[config.mk]
export PLATFORM = asap7
export DESIGN_NAME = seg7_scan_driver
export DESIGN_NICKNAME = d
export VERILOG_FILES = /design/src/rtl/seg7_pkg.sv /design/src/rtl/hex7_glyph.sv /design/src/rtl/seg7_scan_driver.sv
export SDC_FILE = /design/constraint.sdc
export NUM_CORES = 1
export LEC_CHECK = 0
export BUFFER_PORTS_ARGS = -buffer_cell BUFx2_ASAP7_75t_R
export CAP_MARGIN = 15
export CORE_MARGIN = 0.5
export CORE_UTILIZATION = 30
export CORNER = BC
export DETAILED_ROUTE_END_ITERATION = 10
export SYNTH_ARGS = -nofsm -noshare
export SYNTH_HDL_FRONTEND = slang
export SYNTH_SLANG_ARGS = --single-unit
[constraint.sdc]
# times in ps, capacitances in fF
create_clock -name clk -period 290 [get_ports clk]
set_clock_uncertainty 10 [all_clocks]
set_input_delay 43.5 -clock clk [delete_from_list [all_inputs] [get_ports clk]]
set_output_delay 43.5 -clock clk [all_outputs]
set_load 2 [all_outputs]
[src/rtl/seg7_pkg.sv]
// Shared constants for the 7-segment scan driver: glyph ROM, blank pattern and
// the pin-polarity helper used at the output register.
package seg7_pkg;

  // Logical (active-high) a..g patterns on bits 6..0, indexed by nibble value.
  localparam logic [15:0][6:0] GLYPH = {
    7'h47, 7'h4F, 7'h3D, 7'h4E, 7'h1F, 7'h77, 7'h7B, 7'h7F,
    7'h70, 7'h5F, 7'h5B, 7'h33, 7'h79, 7'h6D, 7'h30, 7'h7E
  };

  localparam logic [6:0] SEG_OFF = 7'h00;

  typedef enum logic {
    PH_DEAD,
    PH_SHOW
  } phase_e;

  typedef struct packed {
    logic [6:0] seg;
    logic       dp;
  } seg_pins_t;

  function automatic logic [6:0] apply_pol(input logic [6:0] value, input logic active_low);
    return active_low ? ~value : value;
  endfunction

endpackage

[src/rtl/hex7_glyph.sv]
// Combinational hex-nibble to logical 7-segment pattern decoder.
module hex7_glyph
  import seg7_pkg::*;
(
  input  logic [3:0] nib,
  output logic [6:0] glyph
);

  assign glyph = GLYPH[nib];

endmodule

[src/rtl/seg7_scan_driver.sv]
// Time-multiplexed 7-segment driver: shadow register, slot prescaler, digit
// index, leading-zero blanking and a registered, polarity-corrected pin stage.
module seg7_scan_driver
  import seg7_pkg::*;
#(
  parameter int DIGITS         = 4,
  parameter int SCAN_DIV       = 50000,
  parameter int DEAD           = 2,
  parameter int SEG_ACTIVE_LOW = 0,
  parameter int AN_ACTIVE_LOW  = 1
) (
  input  logic                  clk,
  input  logic                  rst,
  input  logic [4*DIGITS-1:0]   data,
  input  logic [DIGITS-1:0]     dp,
  input  logic                  load,
  input  logic                  blank_lz,
  input  logic                  en,
  output logic [6:0]            seg,
  output logic                  dp_out,
  output logic [DIGITS-1:0]     an
);

  localparam int PCW = (SCAN_DIV > 1) ? $clog2(SCAN_DIV) : 1;
  localparam int IW  = (DIGITS > 1) ? $clog2(DIGITS) : 1;

  localparam logic        SEG_AL   = (SEG_ACTIVE_LOW != 0);
  localparam logic        AN_AL    = (AN_ACTIVE_LOW != 0);
  localparam logic [31:0] LAST_PC  = 32'(SCAN_DIV - 1);
  localparam logic [31:0] LAST_IDX = 32'(DIGITS - 1);
  localparam logic [31:0] DEAD_W   = 32'(DEAD);

  logic [PCW-1:0]             pcnt_q, pcnt_d;
  logic [IW-1:0]              idx_q, idx_d;
  logic [DIGITS-1:0][3:0]     data_q, data_d;
  logic [DIGITS-1:0]          dp_q, dp_d;
  logic [DIGITS-1:0][3:0]     data_w;
  logic [DIGITS-1:0][6:0]     glyph_w;
  logic [DIGITS-1:0]          blank_w;
  logic                       zero_above;
  logic                       slot_end;
  phase_e                     phase;

  seg_pins_t                  lane_sel;
  seg_pins_t                  pins_q, pins_d;
  logic [DIGITS-1:0]          an_sel;
  logic [DIGITS-1:0]          an_q, an_d;

  assign data_w = data;

  // One decoder per digit; the scan mux picks the active lane.
  for (genvar k = 0; k < DIGITS; k++) begin : g_lane
    hex7_glyph u_glyph (
      .nib   (data_q[k]),
      .glyph (glyph_w[k])
    );
  end

  // Full-width compares so a power-of-two SCAN_DIV never aliases.
  assign slot_end = (32'(pcnt_q) == LAST_PC);
  assign phase    = (32'(pcnt_q) < DEAD_W) ? PH_DEAD : PH_SHOW;

  always_comb begin
    pcnt_d = pcnt_q;
    idx_d  = idx_q;
    if (en) begin
      if (slot_end) begin
        pcnt_d = '0;
        idx_d  = (32'(idx_q) == LAST_IDX) ? '0 : idx_q + IW'(1);
      end else begin
        pcnt_d = pcnt_q + PCW'(1);
      end
    end
  end

  always_comb begin
    data_d = data_q;
    dp_d   = dp_q;
    if (load) begin
      data_d = data_w;
      dp_d   = dp;
    end
  end

  // A digit is blank when it and every digit above it hold zero; digit 0 never is.
  always_comb begin
    zero_above = 1'b1;
    blank_w    = '0;
    for (int k = DIGITS - 1; k >= 1; k--) begin
      zero_above = zero_above & (data_q[k] == 4'h0);
      blank_w[k] = blank_lz & zero_above;
    end
  end

  always_comb begin
    an_sel       = '0;
    lane_sel.seg = SEG_OFF;
    lane_sel.dp  = 1'b0;
    if (en && phase == PH_SHOW) begin
      for (int k = 0; k < DIGITS; k++) begin
        if (idx_q == IW'(k)) begin
          an_sel[k]    = 1'b1;
          lane_sel.dp  = dp_q[k];
          lane_sel.seg = blank_w[k] ? SEG_OFF : glyph_w[k];
        end
      end
    end
    pins_d.seg = apply_pol(lane_sel.seg, SEG_AL);
    pins_d.dp  = lane_sel.dp ^ SEG_AL;
    an_d       = an_sel ^ {DIGITS{AN_AL}};
  end

  always_ff @(posedge clk) begin
    if (rst) begin
      pcnt_q     <= '0;
      idx_q      <= '0;
      data_q     <= '0;
      dp_q       <= '0;
      pins_q.seg <= apply_pol(SEG_OFF, SEG_AL);
      pins_q.dp  <= SEG_AL;
      an_q       <= {DIGITS{AN_AL}};
    end else begin
      pcnt_q <= pcnt_d;
      idx_q  <= idx_d;
      data_q <= data_d;
      dp_q   <= dp_d;
      pins_q <= pins_d;
      an_q   <= an_d;
    end
  end

  assign seg    = pins_q.seg;
  assign dp_out = pins_q.dp;
  assign an     = an_q;

endmodule

* Word level (Yosys, flattened, before mapping)
Memories as Yosys holds them, arrays and structs flattened. A register that Yosys moved wholly into a read port is not among the register bits. Index checks and enable logic that the tools add are counted.
Storage, ports and cells: register bits after elaboration 50, bits in latches 0, bits in writable memories 0, bits in read-only memories 448, input port bits 25, output and inout bits 12, memories kept 4
Cells by class: add/sub/neg operators 2, $mul 0, divide/modulo/power cells 0, order comparisons 5, equal/unequal tests 4, shift-type cells 0, mux-type cells 27, bitwise logic cells 7, reduce and logical (&&, ||, !) cells 7
Memory list:
- (no name shown) | depth 16, bits a word 7, rd ports 1, clocked after Yosys merged registers in 1, wr ports 0, RTL line hex7_glyph.sv:9 | assign glyph = GLYPH[nib];
- (no name shown) | depth 16, bits a word 7, rd ports 1, clocked after Yosys merged registers in 1, wr ports 0, RTL line hex7_glyph.sv:9
- (no name shown) | depth 16, bits a word 7, rd ports 1, clocked after Yosys merged registers in 1, wr ports 0, RTL line hex7_glyph.sv:9
- (no name shown) | depth 16, bits a word 7, rd ports 1, clocked after Yosys merged registers in 1, wr ports 0, RTL line hex7_glyph.sv:9
Operator list (number):
- $mux 7 | 7
- $mux 4 | 9
- $mux 8 | 4
- $lt 4x5->1 const B | 4
- $add 16x1->16 const B | 1
- $eq 16x16->1 const B | 1
- $lt 16x2->1 const B | 1
- $mux 16 | 1
- $logic_not 4->1 | 3
- $and 1x1->1 | 5
- $mux 1 | 5
- $eq 2x2->1 const B | 2
- $not 4->4 | 1
- $add 2x1->2 const B | 1
- $eq 2x1->1 const B | 1
- $logic_not 2->1 | 1
- $mux 2 | 1
- $reduce_and 2->1 | 1
- $reduce_or 2->1 | 1
- $logic_and 1x1->1 | 1
- $not 1->1 | 1

* Logic depth before layout (Yosys ltp)
Gate-level depths: netlist (run 1).
word-level depth 8, depth in mapped cells 8, gate-level depth less buffers 6

* Hierarchy
From an unflattened synthesis (run 1), not the netlist that was laid out.
Second synthesis, totals: cell total of the unflattened synthesis 385, area total of the unflattened synthesis 47.152 sq um
By module, submodules not included:
- seg7_scan_driver | times used 1, cells an instance 251, area each 33.184 sq um, seq. area each 14.580 sq um
- hex7_glyph (g_lane[1].u_glyph ...) | times used 3, cells an instance 34, area each 3.514 sq um, seq. area each 0.000 sq um
- hex7_glyph (g_lane[0].u_glyph) | times used 1, cells an instance 32, area each 3.426 sq um, seq. area each 0.000 sq um

* Least setup slack after synthesis (run 1)
No wires, ideal clock.
kind register to register, start point register pcnt_q[2], end point register pcnt_q[15], data arrival time 189.8 ps, required time 265.1 ps, setup slack 75.2 ps, stages on the path, launching flop included 6, period minus slack after synthesis 214.8 ps, cells stage by stage DFFHQNx1 OR5x1 OR5x1 OR4x1 XOR2x2 AND2x4
On the way: word-level cells in the longest chain between the ends 2, elaborated cells between the ends (all ways) 3
Ends and longest elaborated chain:
- start, declared | RTL line seg7_scan_driver.sv:33 | logic [PCW-1:0] pcnt_q, pcnt_d;
- start signal, assigned | RTL line seg7_scan_driver.sv:123 | pcnt_q <= pcnt_d;
- $add 16x1->16 or $eq 16x16->1 (tied branches) | RTL line seg7_scan_driver.sv:71, seg7_scan_driver.sv:60
- $mux 16 (*) | RTL line seg7_scan_driver.sv:67 | if (slot_end) begin
Every way passes the cells marked *; elsewhere a longest branch is shown, timed or not. A chain may end at the register's enable or synchronous reset.

* Worst setup path in the final report (run 1)
start point register pcnt_q[1], end point register seg[2] (netlist name)
On the way: word-level cells in the longest chain between the ends 5
Ends and longest elaborated chain:
- $lt 16x2->1 | RTL line seg7_scan_driver.sv:61 | assign phase = (32'(pcnt_q) < DEAD_W) ? PH_DEAD : PH_SHOW;
- $mux 1 | RTL line seg7_scan_driver.sv:61
- $logic_and 1x1->1 | RTL line seg7_scan_driver.sv:99 | if (en && phase == PH_SHOW) begin
- $not 1->1 (no source line)
- $reduce_or 2->1 (no source line)
No other way between the ends.

==> flow_metrics.env, run 1 <==
export IMPL_antenna_left=0
export IMPL_clk_latency_ps=48
export IMPL_syn_inst=420
export IMPL_synth_nets=445
export IMPL_switching_share_pct=24.4
export IMPL_crit_path_max_fanout=11
export IMPL_status="complete, no violations"
export IMPL_wire_per_inst_um=1.72
export IMPL_drive_gt1_share_pct=35.7
export IMPL_routed_wirelength_um=946
export IMPL_grt_pass1_wl_mm=1.53
export IMPL_yosysSeqAreaShare_pct=41.8
export IMPL_async_flop_share_pct=0
export IMPL_area_growth_pct=11.3
export IMPL_clock_path_buffers=2
export IMPL_syn_avg_cell_area_um2=0.130
export IMPL_synth_area_leader_cell="DFFHQNx1"
export IMPL_rows=49
export IMPL_post_dp_hpwl_um=708
export IMPL_setup_viol=0
export IMPL_p_seq_share_pct=48.4
export IMPL_hold_viol=0
export IMPL_overflow=0
export IMPL_fin_nets=471
export IMPL_dieArea_um2=209
export IMPL_num_antenna_cells=0
export IMPL_gp_congestion=0.582
export IMPL_start_util_pct=30.7
export IMPL_layout_common_cells="DFFHQNx1, NAND2x1, BUFx2"
export IMPL_num_io_pins=37
export IMPL_p_leak_nw=38.6
export IMPL_via_per_inst=6.63
export IMPL_p_int_mw=0.689
export IMPL_io_buffers=36
export IMPL_fin_crit_ps=222
export IMPL_path_cells="AND4x1, AND5x1, AOI211x1, OA211x2"
export IMPL_tightest_slew_ps=98.1
export IMPL_grt_pass1_vias=3220
export IMPL_slew_headroom_pct=69.3
export IMPL_yosys_warnings=1
export IMPL_netlist_top_cells_area="DFFHQNx1, NAND2x1, OA21x2, AND3x1, OR3x1"
export IMPL_placement_cell_area_um2=58.2
export IMPL_postCtsHoldBufs=0
export IMPL_crit_path_max_incr_delay_ps=54
export IMPL_powerDensity_nw_per_um2=15000
export IMPL_r2r_slack_ps=68
export IMPL_ys_flop_type="DFFHQNx1"
export IMPL_die_w_um=14.5
export IMPL_synth_cell_types=34
export IMPL_clk_pin_slew_ps=19
export IMPL_htreeDepth=3
export IMPL_synth_top_area_share_pct=41.8
export IMPL_die_y_um=14.5
export IMPL_layout_commonest_cell="DFFHQNx1"
export IMPL_maxCapViolations=0
export IMPL_grt_max_degree=20
export IMPL_first_pass_iters=3
export IMPL_comb_power_share_pct=12.7
export IMPL_critPathRequiredTime_ps=326
export IMPL_final_core_util_pct=34.2
export IMPL_drc=0
export IMPL_critPathKind="flop to flop"
export IMPL_cts_setup_buffers=0
export IMPL_netlist_area_um2=54.4
export IMPL_cp_slowest_cell="OA211x2"
export IMPL_slew_viol_final=0
export IMPL_post_route_period_util_pct=76.5
export IMPL_ir_drop_mv=4.44
export IMPL_finalSetupTns_ps=0
export IMPL_coreArea_um2=177
export IMPL_cts_repair_resized=0
export IMPL_worstSetupStartpointType="flop"
export IMPL_p_clk_share_pct=38.9
export IMPL_track_usage_pct=5.63
export IMPL_cts_sinks=78
export IMPL_cp_arrival_ps=258
export IMPL_fin_hold_ws_ps=4.79
export IMPL_nFillCells=787
export IMPL_end_kind="flop"
export IMPL_fmax_ghz=4.51
export IMPL_min_path_type="input pin to flop"
export IMPL_tritoncts="built"
export IMPL_numCtsBuffers=9
export IMPL_ys_ff_latch=78
export IMPL_design_area_um2=60.6
export IMPL_rsz0062_at_grt="no"
export IMPL_vias=3639
export IMPL_cts_root_buffer="BUFx4"
export IMPL_p_switching_mw=0.223
export IMPL_drtIter0Drc=167
==> cell type report <==
cell class              instances  area [µm²]  area share, %
flip-flops and latches         78        22.7           37.6
inverters                      51        2.65           4.38
well taps                      98        2.86           4.72
clock buffers                  14        2.22           3.66
clock inverters                 2       0.175          0.289
multi-input cells             268        27.1           44.7
repair buffers                 38        2.86           4.72
==> per-stage QoR <==
stage / worst slack, ps / instances / power (mW)
2_1_floorplan: 75.2 / 420 / 0.556
3_3_place_gp: 50.4 / 533 / 0.571
3_5_place_dp: 48.2 / 533 / 0.572
4_1_cts: 68.3 / 549 / 0.915
5_1_grt: 59.3 / 549 / 0.934
6_report: 68.1 / 549 / 0.911
==> power groups by stage <==
| stage | clock (mW) | sequential (mW) | combinational [mW] |
|---|---|---|---|
| 6_report | 0.355 | 0.441 | 0.115 |
| 5_1_grt | 0.371 | 0.442 | 0.121 |
| 4_1_cts | 0.358 | 0.441 | 0.115 |
| 3_5_place_dp | 0 | 0.456 | 0.115 |
| 3_3_place_gp | 0 | 0.457 | 0.115 |
| 2_1_floorplan | 0 | 0.454 | 0.102 |
==> state kept, by name, indices dropped and copies added, names as in the netlist <==
name                  cells
idx_q                     2
an                        4
pcnt_q                   16
dp_q                      4
data_q                   16
seg                       7
dp_out                    1
g_lane.u_glyph.glyph     28
==> cell usage after synthesis, drive strengths merged, types with 2 or more instances <==
library cell,n
OA21,24
NOR2,4
OR4,14
AOI22,3
MAJ,4
AO32,6
INV,51
XOR2,5
AOI21,7
AND2,19
AO221,4
BUF,23
OAI21,14
AO21,25
AND3,24
XNOR2,2
AND4,7
DFFHQN,78
OAI22,6
NAND2,37
AND5,2
OA211,11
OR5,3
OR3,23
OR2,22
==> kinds of logic after synthesis <==
family,synth area share (%)
DFF,41.8
xor gates and xnor gates,2.06
and+or+nand+nor,26.2
buffers and inverters,8.44
adders and majority gates,0.965
AOI/OAI and AO/OA,20.6
==> worst max-delay path, delay by kind of cell (launching register included) <==
kind / cells / cell delay, ps
AOI/OAI and AO/OA: 2 / 102
and+or+nand+nor: 2 / 56
DFF: 1 / 50
==> per-layer routing <==
layer | wire length (µm) | vias to the layer above | part of all wire, % | GRT usage (%)
M1 | - | 1492 | - | -
M2 | 434 | 1950 | 46 | 14.5
M3 | 423 | 179 | 45 | 9.84
M4 | 70 | 18 | 7.4 | 1.91
M5 | 16 | 0 | 1.7 | 1.39
M6 | 0 | 0 | 0 | 0
M7 | 0 | - | 0 | 0
==> worst paths after layout <==
| kind | startpoint | end | cells after the start |
|---|---|---|---|
| worst min-delay path | dp[1] | dp_q[1] | 2 |
| worst min register to register | pcnt_q[7] | pcnt_q[7] | 1 |
| worst max-delay path | pcnt_q[1] | seg[2] | 4 |
| worst max register to register | pcnt_q[1] | seg[2] | 4 |
No activity file was read; power rests on OpenSTA's default activity.
==> run 2: changes to the inputs <==
ABC_AREA = 1   (was unset)
clock period = 230 ps   (was 290 ps; I/O delays follow)
==> flow_metrics.env, run 2 <==
export IMPL_clk_latency_ps=48
export IMPL_first_pass_iters=4
export IMPL_ir_drop_mv=3.88
export IMPL_htreeDepth=3
export IMPL_multi_input_area_um2=37.3
export IMPL_finalSetupTns_ps=0
export IMPL_ys_flop_type="DFFHQNx1"
export IMPL_vias=4052
export IMPL_status="complete, no violations"
export IMPL_numCtsBuffers=9
export IMPL_slew_headroom_pct=75.3
export IMPL_p_leak_nw=42.6
export IMPL_post_route_period_util_pct=82.5
export IMPL_track_usage_pct=5.81
export IMPL_total_power_mw=1.16
export IMPL_placedCellCount=666
export IMPL_design_area_um2=72.9
export IMPL_cts_repair_resized=0
export IMPL_num_io_pins=37
export IMPL_area_growth_pct=9.43
export IMPL_yosys_warnings=1
export IMPL_yosysMostFrequentCell="NAND2x1"
export IMPL_drive_gt1_share_pct=22.3
export IMPL_die_y_um=15.9
export IMPL_r2r_slack_ps=40
export IMPL_largest_register_ffs=28
export IMPL_die_w_um=15.9
export IMPL_critPathRequiredTime_ps=259
export IMPL_crit_path_max_fanout=6
export IMPL_overflow=0
export IMPL_grt_pass1_vias=3886
export IMPL_fmax_ghz=5.27
export IMPL_end_kind="flop"
export IMPL_seqCellArea_um2=22.7
export IMPL_yosysSeqAreaShare_pct=34.1
export IMPL_fin_cells=685
export IMPL_routed_wirelength_mm=1.13
export IMPL_antenna_left=0
export IMPL_setup_viol=0
export IMPL_layout_common_cells="NAND2x1, DFFHQNx1, INVx1"
export IMPL_rows=55
export IMPL_coreArea_um2=221
export IMPL_clock_path_buffers=2
export IMPL_hold_start="en"
export IMPL_nFillCells=1040
export IMPL_slew_viol_final=0
export IMPL_netlist_area_um2=66.7
export IMPL_post_dp_hpwl_um=919
export IMPL_r2r_start="pcnt_q[2]"
export IMPL_synth_cell_types=33
export IMPL_clk_pin_slew_ps=18
export IMPL_tightest_slew_ps=79.0
export IMPL_rr_worst_depth=6
export IMPL_maxCapViolations=0
export IMPL_hold_viol=0
export IMPL_fin_nets=597
export IMPL_via_per_inst=5.92
export IMPL_grt_max_degree=23
export IMPL_min_to="pcnt_q[1]"
export IMPL_r2r_end="pcnt_q[12]"
export IMPL_synth_area_leader_cell="DFFHQNx1"
export IMPL_io_buffers=36
export IMPL_num_antenna_cells=0
export IMPL_rsz0062_at_grt="no"
export IMPL_cp_arrival_ps=218
export IMPL_placement_cell_area_um2=70.9
export IMPL_gp_congestion=0.562
export IMPL_powerDensity_nw_per_um2=15800
export IMPL_ys_ff_latch=78
export IMPL_whs_path_depth=2
export IMPL_drc=0
export IMPL_critPathKind="flop to flop"
export IMPL_fin_crit_ps=190
export IMPL_synth_nets=556
export IMPL_cts_root_buffer="BUFx4"
export IMPL_cts_sinks=78
export IMPL_synth_top_area_share_pct=34.1
export IMPL_layout_commonest_cell="NAND2x1"
export IMPL_dieArea_um2=253
export IMPL_syn_inst=531
export IMPL_final_core_util_pct=33.1
export IMPL_worstSetupStartpointType="flop"
export IMPL_synth_common_cells="NAND2x1, DFFHQNx1, INVx1"
export IMPL_netlist_top_cells_area="DFFHQNx1, NAND2x1, NOR2x1, OAI21x1, AOI21x1"
export IMPL_async_flop_share_pct=0
export IMPL_wire_per_inst_um=1.65
export IMPL_syn_avg_cell_area_um2=0.126
export IMPL_min_path_type="input pin to flop"
export IMPL_tritoncts="built"
export IMPL_drtIter0Drc=77
export IMPL_start_util_pct=30.2
export IMPL_grt_pass1_wl_mm=1.84
-- run 2: area by class of cell --
type | instances | area share, %
tap | 110 | 4.40
clock buffer | 14 | 2.32
timing repair buffer | 51 | 5.38
multi-input combinational | 348 | 51.2
inverter | 84 | 5.54
sequential | 78 | 31.2
-- run 2: repair_timing --
action,in CTS,in global routing
setup buffers,0,0
hold endpoints to repair,4,1
hold buffers,4,1
-- run 2: how the worst max path moves through the flow --
stage	start	to	cells after the start	slack, ps
after floorplan	load	g_lane[3].u_glyph.glyph[5]	9	41
after global placement	rst	g_lane[1].u_glyph.glyph[5]	7	26
after detailed placement	rst	g_lane[0].u_glyph.glyph[1]	8	23
after CTS	pcnt_q[2]	pcnt_q[12]	6	40
after global routing	pcnt_q[2]	pcnt_q[12]	6	34
final	pcnt_q[2]	pcnt_q[12]	6	40
-- run 2: kinds of logic (layout without fill, tap and decap cells) --
logic type | after synthesis | in the layout | synth area share (%)
and+or+nand+nor | 223 | 223 | 35.4
DFF | 78 | 78 | 34.1
AOI/OAI and AO/OA | 125 | 125 | 20.6
buffers and inverters | 105 | 149 | 9.86
-- run 2: critical path, cell delays in order (launching register included) --
cell and delay (ps):
DFFHQNx1 37, INVx1 22, NAND3x1 36, NOR3x1 33, NAND2x1 21, NAND2x1 10
AOI21x1 10
-- run 2: per-layer routing --
metal / global-route usage [%] / wire length (µm)
M3: 10.7 / 527
M7: 0 / 0
M2: 14.4 / 518
M4: 1.28 / 52
M5: 2.04 / 29
M6: 0 / 0
-- run 2: report_power, final --
group	switching (mW)	internal, mW	leakage [nW]
registers	0.0180	0.555	12.0
logic	0.145	0.0888	29.3
clock network	0.170	0.178	1.36
total	0.333	0.822	42.6
-- run 2: metrics by stage --
step,setup slack [ps],hold WS [ps]
global route,33.8,0.113
finish,40.3,1.92
global placement,25.6,29.8
floorplan,41.4,27.9
detailed placement,23.3,30.5
CTS,40.4,0.265
==> run 3: changes to the inputs <==
clock period = 165 ps   (was 230 ps; I/O delays follow)
==> flow_metrics.env, run 3 (synthesis gave the netlist of run 2 again) <==
export IMPL_fin_crit_ps=166
export IMPL_grt_max_degree=19
export IMPL_rows=55
export IMPL_seqCellArea_um2=22.8
export IMPL_rsz0062_at_grt="yes"
export IMPL_dieArea_um2=253
export IMPL_finalSetupTns_ps=-4.51
export IMPL_crit_path_max_incr_delay_ps=53
export IMPL_post_route_period_util_pct=101
export IMPL_slew_headroom_pct=81.3
export IMPL_io_buffers=36
export IMPL_die_y_um=15.9
export IMPL_cpMostUsedCell="AND3x1"
export IMPL_antenna_left=0
export IMPL_area_growth_pct=27.0
export IMPL_layout_commonest_cell="BUFx3"
export IMPL_num_io_pins=37
export IMPL_layout_common_cells="BUFx3, DFFHQNx1, NAND2x1"
export IMPL_status="finished with violations"
export IMPL_tritoncts="built"
export IMPL_end_kind="flop"
export IMPL_min_path_type="input pin to flop"
export IMPL_post_place_ws_ps=-25.1
export IMPL_placement_cell_area_um2=81.0
export IMPL_overflow=0
export IMPL_design_area_um2=84.7
export IMPL_cp_arrival_ps=196
export IMPL_fin_nets=695
export IMPL_tightest_slew_ps=59.9
export IMPL_setup_viol=5
export IMPL_start_util_pct=30.2
export IMPL_post_dp_hpwl_um=962
export IMPL_vias=4389
export IMPL_final_core_util_pct=38.4
export IMPL_routed_wirelength_mm=1.16
export IMPL_slew_viol_final=0
export IMPL_worst_slack_ps=-1.36
export IMPL_r2r_slack_ps=-1
export IMPL_drc=0
export IMPL_critPathBufInv=1
export IMPL_p_leak_nw=55.8
export IMPL_num_antenna_cells=0
export IMPL_crit_start="pcnt_q[5]"
export IMPL_coreArea_um2=221
export IMPL_worstSetupStartpointType="flop"
export IMPL_numCtsBuffers=9
export IMPL_grt_pass1_wl_mm=1.99
export IMPL_ir_drop_mv=4.95
export IMPL_crit_path_max_fanout=5
export IMPL_fmax_ghz=6.01
export IMPL_htreeDepth=3
export IMPL_cpLargestDelayFamily="simple AND/OR/NAND/NOR gates"
export IMPL_first_pass_iters=2
export IMPL_wire_per_inst_um=1.48
export IMPL_clock_path_buffers=2
export IMPL_path_cells="NAND2x2, INVx1, AND3x1, AOI21x1, AND3x1"
export IMPL_drtIter0Drc=111
export IMPL_cp_slowest_cell="DFFHQNx2"
export IMPL_hold_start="data[6]"
export IMPL_largest_register_ffs=28
export IMPL_powerDensity_nw_per_um2=20100
export IMPL_track_usage_pct=6.14
export IMPL_clk_latency_ps=48
export IMPL_hold_viol=0
export IMPL_r2r_start="pcnt_q[5]"
export IMPL_maxCapViolations=0
export IMPL_multi_input_area_um2=39.4
export IMPL_grt_pass1_vias=4383
export IMPL_via_per_inst=5.60
export IMPL_cts_root_buffer="BUFx4"
export IMPL_violations="negative setup slack"
export IMPL_cts_sinks=78
export IMPL_critPathKind="flop to flop"
export IMPL_clk_pin_slew_ps=18
export IMPL_gp_congestion=0.559
export IMPL_drive_gt1_share_pct=39.6
export IMPL_die_w_um=15.9
export IMPL_critPathRequiredTime_ps=195
export IMPL_nFillCells=1067
## run 3: changes by cell type in the layout (fill, tap and decap cells not counted), moves of 4 or more
cell | before | now
NAND2x1 | 87 | 74
NOR2x1 | 50 | 41
NAND2x2 | 5 | 18
INVx1 | 73 | 64
NAND3x2 | 8 | 12
BUFx3 | 9 | 81
NOR2x2 | 1 | 10
BUFx6f | 1 | 17
BUFx2 | 44 | 51
INVx2 | 3 | 12
NAND3x1 | 20 | 16
## run 3: area by class of cell
type,count,area share (%)
clock buffer,11,1.64
clock inverter,4,0.413
inverter,84,5.03
multi-input combinational,348,46.5
sequential,78,26.9
tap,110,3.79
timing repair buffer,149,15.7
## run 3: power breakdown
group          internal [mW]  switching, mW  leakage, nW
clock                  0.228          0.259         1.40
combinational          0.187          0.228         42.2
sequential             0.773         0.0237         12.2
total                   1.19          0.510         55.8
## run 3: metrics by stage
step,hold slack (ps),power [mW],cells
after floorplan,19.9,1.14,531
after global placement,31.5,1.23,751
after detailed placement,31.7,1.23,751
after CTS,0.112,1.71,780
after global routing,0.305,1.75,784
final,2.49,1.70,784
## run 3: final timing paths
path,to,cells after the start
min,data_q[6],4
max reg2reg,pcnt_q[4],5
min reg2reg,seg[3],3
max,pcnt_q[4],5
## run 3: per-layer routing
metal,GRT usage [%],vias to the layer above,share of wire [%],wire [µm]
M1,-,1954,-,-
M2,14.9,2317,44,516
M3,11.9,94,50,582
M4,2.01,24,4.0,47
M5,1.05,0,1.5,17
M6,0,0,0,0
M7,0,-,0,0
## run 3: worst reg2reg max path: stages (launching register included)
cell and delay [ps]:
DFFHQNx2 53, NAND2x2 15, INVx1 14, AND3x1 18, AOI21x1 23, AND3x1 25
## run 3: what timing repair did
item | 4_1_cts | 5_1_grt
resized for setup | 3 | 10
hold buffers | 14 | 1
hold endpoints to repair | 10 | 1
setup endpoints to repair | 15 | 26
setup buffers | 0 | 3
gates cloned | 0 | 0
pin swaps | 4 | 15
